<file path="src/rtl/log2_share_sched.sv">
// Round-robin scheduler sharing one fixed-latency floor-log2 unit among NREQ requesters.
// Results come back one-hot to the issuer; an enable/drain FSM lets it stop cleanly.
module log2_share_sched #(
    parameter int NREQ    = 4,
    parameter int IDW     = 2,
    parameter int BIT_IN  = 12,
    parameter int BIT_OUT = 4,
    parameter int LAT     = 2,
    parameter int CNTW    = 16
) (
    input  logic                   Clk,
    input  logic                   Rst,
    input  logic                   Enable,
    input  logic [NREQ-1:0]        ReqValid,
    input  logic [NREQ*BIT_IN-1:0] ReqData,
    output logic [NREQ-1:0]        ReqReady,
    output logic [BIT_IN-1:0]      LogIn,
    input  logic [BIT_OUT-1:0]     LogOut,
    output logic [NREQ-1:0]        RspValid,
    output logic [BIT_OUT-1:0]     RspData,
    output logic                   RspZero,
    output logic [IDW-1:0]         RspId,
    output logic                   Idle,
    output logic [CNTW-1:0]        IssueCnt
);

    typedef enum logic [1:0] {IDLE, RUN, DRAIN} StateT;

    localparam logic [LAT-1:0] TAIL_BIT = LAT'(1) << (LAT - 1);

    StateT          state;
    logic [IDW-1:0] ptr;
    logic [IDW-1:0] scanIdx;
    logic [IDW-1:0] grantIdx;
    logic           grantHit;
    logic [LAT-1:0] pipeVld;
    logic [LAT-1:0] pipeZero;
    logic [IDW-1:0] pipeId [LAT];
    logic           drainDone;

    // Scan from the pointer upward with wrap; the first valid requester wins.
    always_comb begin
        grantHit = 1'b0;
        grantIdx = '0;
        scanIdx  = '0;
        if (state == RUN && Enable) begin
            for (int k = 0; k < NREQ; k++) begin
                scanIdx = IDW'((int'(ptr) + k) % NREQ);
                if (!grantHit && ReqValid[scanIdx]) begin
                    grantHit = 1'b1;
                    grantIdx = scanIdx;
                end
            end
        end
    end

    assign ReqReady = grantHit ? (NREQ'(1) << grantIdx) : '0;
    assign LogIn    = grantHit ? ReqData[grantIdx*BIT_IN +: BIT_IN] : '0;
    assign Idle     = (state == IDLE);

    // The tail leaves the pipe on this edge, so ignoring it lets the last
    // response and the return to IDLE share one edge.
    assign drainDone = ((pipeVld & ~TAIL_BIT) == '0);

    always_ff @(posedge Clk) begin
        if (Rst) begin
            state    <= IDLE;
            ptr      <= '0;
            IssueCnt <= '0;
            pipeVld  <= '0;
            pipeZero <= '0;
            for (int s = 0; s < LAT; s++) begin
                pipeId[s] <= '0;
            end
            RspValid <= '0;
            RspData  <= '0;
            RspZero  <= 1'b0;
            RspId    <= '0;
        end else begin
            case (state)
                IDLE:    if (Enable) state <= RUN;
                RUN:     if (!Enable) state <= DRAIN;
                DRAIN:   if (drainDone) state <= IDLE;
                default: state <= IDLE;
            endcase

            if (grantHit) begin
                ptr      <= (grantIdx == IDW'(NREQ - 1)) ? '0 : grantIdx + 1'b1;
                IssueCnt <= IssueCnt + 1'b1;
            end

            pipeVld[0]  <= grantHit;
            pipeZero[0] <= grantHit && (LogIn == '0);
            pipeId[0]   <= grantIdx;
            for (int s = 1; s < LAT; s++) begin
                pipeVld[s]  <= pipeVld[s-1];
                pipeZero[s] <= pipeZero[s-1];
                pipeId[s]   <= pipeId[s-1];
            end

            // The tail tag lines up with the unit's output in this cycle.
            if (pipeVld[LAT-1]) begin
                RspValid <= NREQ'(1) << pipeId[LAT-1];
                RspId    <= pipeId[LAT-1];
                RspZero  <= pipeZero[LAT-1];
                RspData  <= pipeZero[LAT-1] ? '0 : LogOut;
            end else begin
                RspValid <= '0;
            end
        end
    end

endmodule

</file>
<file path="config.mk">
export PLATFORM = ihp-sg13g2
export DESIGN_NAME = log2_share_sched
export DESIGN_NICKNAME = d
export VERILOG_FILES = /design/src/rtl/log2_share_sched.sv
export SDC_FILE = /design/constraint.sdc
export NUM_CORES = 1
export LEC_CHECK = 0
export BUFFER_PORTS_ARGS = -buffer_cell sg13g2_buf_2
export CORE_ASPECT_RATIO = 1.2
export CORE_MARGIN = 24
export CORE_UTILIZATION = 55
export DETAILED_ROUTE_END_ITERATION = 8
export PLACE_DENSITY_LB_ADDON = 0.12
export RECOVER_POWER = 100
export SYNTH_ARGS = -nofsm -noshare
export SYNTH_HDL_FRONTEND = slang
export SYNTH_SLANG_ARGS = --single-unit
export TNS_END_PERCENT = 50
</file>
<file path="constraint.sdc">
create_clock -name Clk -period 3.4 [get_ports Clk]
set_input_delay 0.34 -clock Clk [delete_from_list [all_inputs] [get_ports Clk]]
set_output_delay 0.34 -clock Clk [all_outputs]
set_load 0.01 [all_outputs]
</file>
==> report_table.html <==
<table>
<tr><th>Metric</th><th>Value</th></tr>
<tr><th colspan="2">Outcome</th></tr>
<tr><td>Status</td><td>completed</td></tr>
<tr><th colspan="2">STA</th></tr>
<tr><td>Achievable frequency</td><td>0.423 GHz</td></tr>
<tr><td>Shortest period the worst path allows</td><td>2.36 ns</td></tr>
<tr><td>Pin slew with the least headroom to its limit</td><td>0.515 ns</td></tr>
<tr><td>Total count of hold-check failures in the final report</td><td>0</td></tr>
<tr><td>Clock Skews</td><td>0.00510 ns</td></tr>
<tr><td>Final setup violation count</td><td>0</td></tr>
<tr><td>Tcrit/Tclk final</td><td>0.695</td></tr>
<tr><td>Setup TNS</td><td>0 ns</td></tr>
<tr><td>Unrepaired setup endpoints after global routing</td><td>false</td></tr>
<tr><td>Slew margin rel.</td><td>0.794</td></tr>
<tr><td>Slew Viols, Final</td><td>0</td></tr>
<tr><td>Max-fanout violation count</td><td>0</td></tr>
<tr><th colspan="2">Place</th></tr>
<tr><td>Placed cell count</td><td>431</td></tr>
<tr><td>Post-place instance area</td><td>5610 um^2</td></tr>
<tr><td>Buffers added on ports</td><td>102</td></tr>
<tr><td>Post-detail-place hpwl</td><td>8.99 mm</td></tr>
<tr><td>Global placer's final weighted congestion</td><td>0.578</td></tr>
<tr><th colspan="2">Logic synthesis</th></tr>
<tr><td>Synth unique cells</td><td>33</td></tr>
<tr><td>Mean post-synth cell area</td><td>15.2 um^2</td></tr>
<tr><td>Largest cells by area after synthesis</td><td>dfrbpq_1, nor2_1, nand2_1</td></tr>
<tr><td>Fraction of synthesized area in multiplexers</td><td>0.0372</td></tr>
<tr><td>Simple logic cell fraction of the synthesized area</td><td>0.321</td></tr>
<tr><td>Count of synthesis-stage warnings from yosys</td><td>1</td></tr>
<tr><td>Area of the mapped netlist</td><td>4440 um^2</td></tr>
<tr><td>Area fraction in compound gates after synthesis</td><td>0.116</td></tr>
<tr><td>Cell count after synthesis</td><td>292</td></tr>
<tr><td>Xor/xnor share of the synthesized area</td><td>0.0556</td></tr>
<tr><td>Combinational family with the most area after synthesis</td><td>simple AND/OR/NAND/NOR gates</td></tr>
<tr><td>Post-synthesis cell type with the largest combined area</td><td>dfrbpq_1</td></tr>
<tr><td>#FFs+latches synth</td><td>39</td></tr>
<tr><td>Share of Yosys cell area claimed by the top area cell type</td><td>0.430</td></tr>
<tr><td>Sequential element share of the synthesized area</td><td>0.430</td></tr>
<tr><th colspan="2">Route</th></tr>
<tr><td>Number of detailed-routing iterations run before antenna repair</td><td>4</td></tr>
<tr><td>Drt total wl</td><td>10.8 mm</td></tr>
<tr><td>Number of nets with antenna violations after detailed routing</td><td>0</td></tr>
<tr><td>Metal4 WL post-DR</td><td>271 um</td></tr>
<tr><td>First-iteration detailed-routing DRC count</td><td>170</td></tr>
<tr><td>DRT Metal2 WL</td><td>6.05 mm</td></tr>
<tr><td>Routed wire length on Metal3</td><td>4.45 mm</td></tr>
<tr><td>DR DRC count</td><td>0</td></tr>
<tr><td>Number of vias in the routed layout</td><td>2,480</td></tr>
<tr><td>Routed wirelength normalized by instance count</td><td>24.4 um</td></tr>
<tr><td>Average vias per placed instance</td><td>5.62</td></tr>
<tr><th colspan="2">Final layout</th></tr>
<tr><td>Ant diodes</td><td>0</td></tr>
<tr><td>Area growth from synthesis to final layout</td><td>27.2%</td></tr>
<tr><td>Final layout net count</td><td>501</td></tr>
<tr><td>Share of final-layout standard cells stronger than drive strength 1</td><td>0.161</td></tr>
<tr><td>Area of all placed cells without fillers</td><td>5650 um^2</td></tr>
<tr><td>Fin cells</td><td>441</td></tr>
<tr><th colspan="2">Global route</th></tr>
<tr><td>Number of global-route vias before repair</td><td>2,527</td></tr>
<tr><td>GRT Util Overall</td><td>0.0764</td></tr>
<tr><td>Leftover overflow at the end of global routing</td><td>0</td></tr>
<tr><td>Wire length of the first global-routing pass</td><td>16.4 mm</td></tr>
<tr><td>Maximum number of pins on one net before global-route repair</td><td>9</td></tr>
<tr><td>Number of antenna violations at the first check in global routing</td><td>0</td></tr>
<tr><th colspan="2">CTS</th></tr>
<tr><td>Clock root cell</td><td>buf_4</td></tr>
<tr><td>Clock insertion delay at the later pin of the skew report</td><td>0.22 ns</td></tr>
<tr><td>TritonCTS Sinks</td><td>39</td></tr>
<tr><td>Post-CTS clock slew at the launch and capture registers of the worst setup and hold paths</td><td>0.04 ns</td></tr>
<tr><td>CTS H-tree lvls</td><td>3</td></tr>
<tr><td>Post-cts gate resize count</td><td>0</td></tr>
<tr><td>Buffer levels on the longest clock path</td><td>2</td></tr>
<tr><td>Post-CTS setup buffer count</td><td>0</td></tr>
<tr><td>Clock tree from TritonCTS</td><td>built</td></tr>
<tr><td>Hold buffer count at cts</td><td>0</td></tr>
<tr><td>CTS Buf Count</td><td>9</td></tr>
<tr><th colspan="2">Pwr</th></tr>
<tr><td>LEAKAGE</td><td>148 nW</td></tr>
<tr><td>Fraction of power consumed by sequential logic</td><td>0.673</td></tr>
<tr><td>VDD IR max</td><td>0.00188 V</td></tr>
<tr><td>Net switching power figure</td><td>162 uW</td></tr>
<tr><td>Part of the total power dissipated in the clock network</td><td>0.212</td></tr>
<tr><td>Switching part of the total</td><td>0.174</td></tr>
<tr><td>Share of power burned in combinational logic</td><td>0.116</td></tr>
<tr><td>Internal power of the cells</td><td>770 uW</td></tr>
<tr><td>Power per Cell Area</td><td>165 nW/um^2</td></tr>
<tr><th colspan="2">Floorplan</th></tr>
<tr><td>Horizontal die dimension</td><td>130 um</td></tr>
<tr><td>Core Rows</td><td>25</td></tr>
<tr><td>Core Area</td><td>7710 um^2</td></tr>
<tr><td>Area of the die</td><td>19,000 um^2</td></tr>
<tr><td>Io pins</td><td>103</td></tr>
<tr><td>Number of tap instances</td><td>0</td></tr>
<tr><td>Y dimension of the die</td><td>146 um</td></tr>
<tr><td>Initial Util</td><td>0.576</td></tr>
<tr><th colspan="2">Flow run</th></tr>
<tr><td>Number of maximum-capacitance constraint violations</td><td>0</td></tr>
<tr><th colspan="2">Critical path</th></tr>
<tr><td>Data arrival time of the worst path</td><td>2.02 ns</td></tr>
<tr><td>Required time worst endpoint</td><td>3.06 ns</td></tr>
<tr><td>Worst Reg-to-Reg Cells</td><td>7</td></tr>
<tr><td>Type of destination of the critical path</td><td>primary output</td></tr>
<tr><td>Kind of start point of the critical path</td><td>flip-flop</td></tr>
<tr><td>Worst-path maximum fanout</td><td>8</td></tr>
<tr><td>Worst reg-to-reg setup slack</td><td>1.53 ns</td></tr>
<tr><td>Start-to-end type of the worst setup path</td><td>flip-flop to primary output</td></tr>
<tr><th colspan="2">Min path</th></tr>
<tr><td>Hold Crit Depth</td><td>1</td></tr>
<tr><td>Min-Delay Path Class</td><td>flip-flop to flip-flop</td></tr>
</table>
[cells in the final DEF (no fill, tap or decap), types with 8 or more instances in the layout]
cell type and n:
buf_2 58, buf_1 58, nor2_1 46, dfrbpq_1 39, tiehi 39, nand2_1 24, a21oi_1 17, nand3_1 15
a22oi_1 15, nor2b_1 12, xor2_1 11, nor3_1 10, and2_1 10, o21ai_1 9, buf_4 9, inv_1 8
mux2_1 8
[registers in the layout (all words and copies together) (netlist names)]
register  cells
IssueCnt     16
RspData       4
RspId         2
RspValid      4
RspZero       1
pipeId        4
pipeVld       2
pipeZero      2
ptr           2
state         2
[cells in the mapped netlist]
master and number:
nor4_2 2, nor2b_1 12, nor2_2 1, nand2_1 24, o21ai_1 9, inv_4 1
mux2_2 1, nand3b_1 3, a22oi_1 15, nand3_1 15, nand4_1 4, xor2_1 11
nor4_1 6, inv_1 6, nand2b_1 4, a21oi_1 17, xnor2_1 6, tiehi 1
and3_1 6, nor3_1 8, nor3_2 3, a21o_1 1, buf_1 10, and2_1 10
mux2_1 8, buf_4 2, dfrbpq_1 39, or2_1 4, or4_1 1, nor2_1 45
buf_2 3, and4_1 7, a221oi_1 7
[metal layers]
metal	share of wire	global-route usage
Metal2	0.56	0.211
Metal3	0.41	0.107
Metal4	0.025	0
Metal5	0	0
[power by group through the flow]
stage                     Sequential [mW]  Clock, mW  Combinational [mW]
after global routing                0.627      0.222               0.119
after detailed placement            0.635          0               0.107
final                               0.628      0.197               0.108
after global placement              0.635          0               0.106
after CTS                           0.627      0.203               0.108
after floorplan                     0.635          0              0.0637
[area by class of cell]
cell class                      instances  area (um^2)
Clock buffer                            9          131
Clock inverter                          1         5.44
Fill cell                             400         2060
Inverter                                7         38.1
Multi-Input combinational cell        230         2330
Sequential cell                        39         1910
Tie cell                               39          283
Timing Repair Buffer                  116          947
[through the flow]
stage | utilization | setup WS [ns] | hold slack (ns) | power (mW)
6_report | 0.732 | 1.04 | 0.262 | 0.933
5_1_grt | 0.732 | 0.808 | 0.269 | 0.968
4_1_cts | 0.746 | 1.11 | 0.264 | 0.938
3_5_place_dp | 0.728 | 1.24 | 0.251 | 0.743
3_3_place_gp | 0.728 | 1.29 | 0.248 | 0.741
2_1_floorplan | - | 1.71 | 0.246 | 0.698
[worst paths after layout]
kind / endpoint / start
worst min-delay path: pipeZero[1] / pipeZero[0]
worst max register to register: IssueCnt[15] / state[0]
worst max-delay path: LogIn[4] / state[0]
worst min register to register: pipeZero[1] / pipeZero[0]
[cells by family (layout without fill, tap and decap cells)]
family                    after synthesis  count (layout)
and+or+nand+nor                       155             155
AOI/OAI and AO/OA                      49              49
DFF                                    39              39
buffers and inverters                  22             133
xor gates and xnor gates               17              17
muxes                                   9               9
other                                   1              39
[critical path: stages (launching register included)]
cell and delay (ns):
dfrbpq_1 0.22, nand3b_1 0.34, nor3_1 0.50, nor2_1 0.27, buf_1 0.17, nand2_1 0.06, o21ai_1 0.06, and2_1 0.10
buf_1 0.10
(Power assumes the default switching activity.)
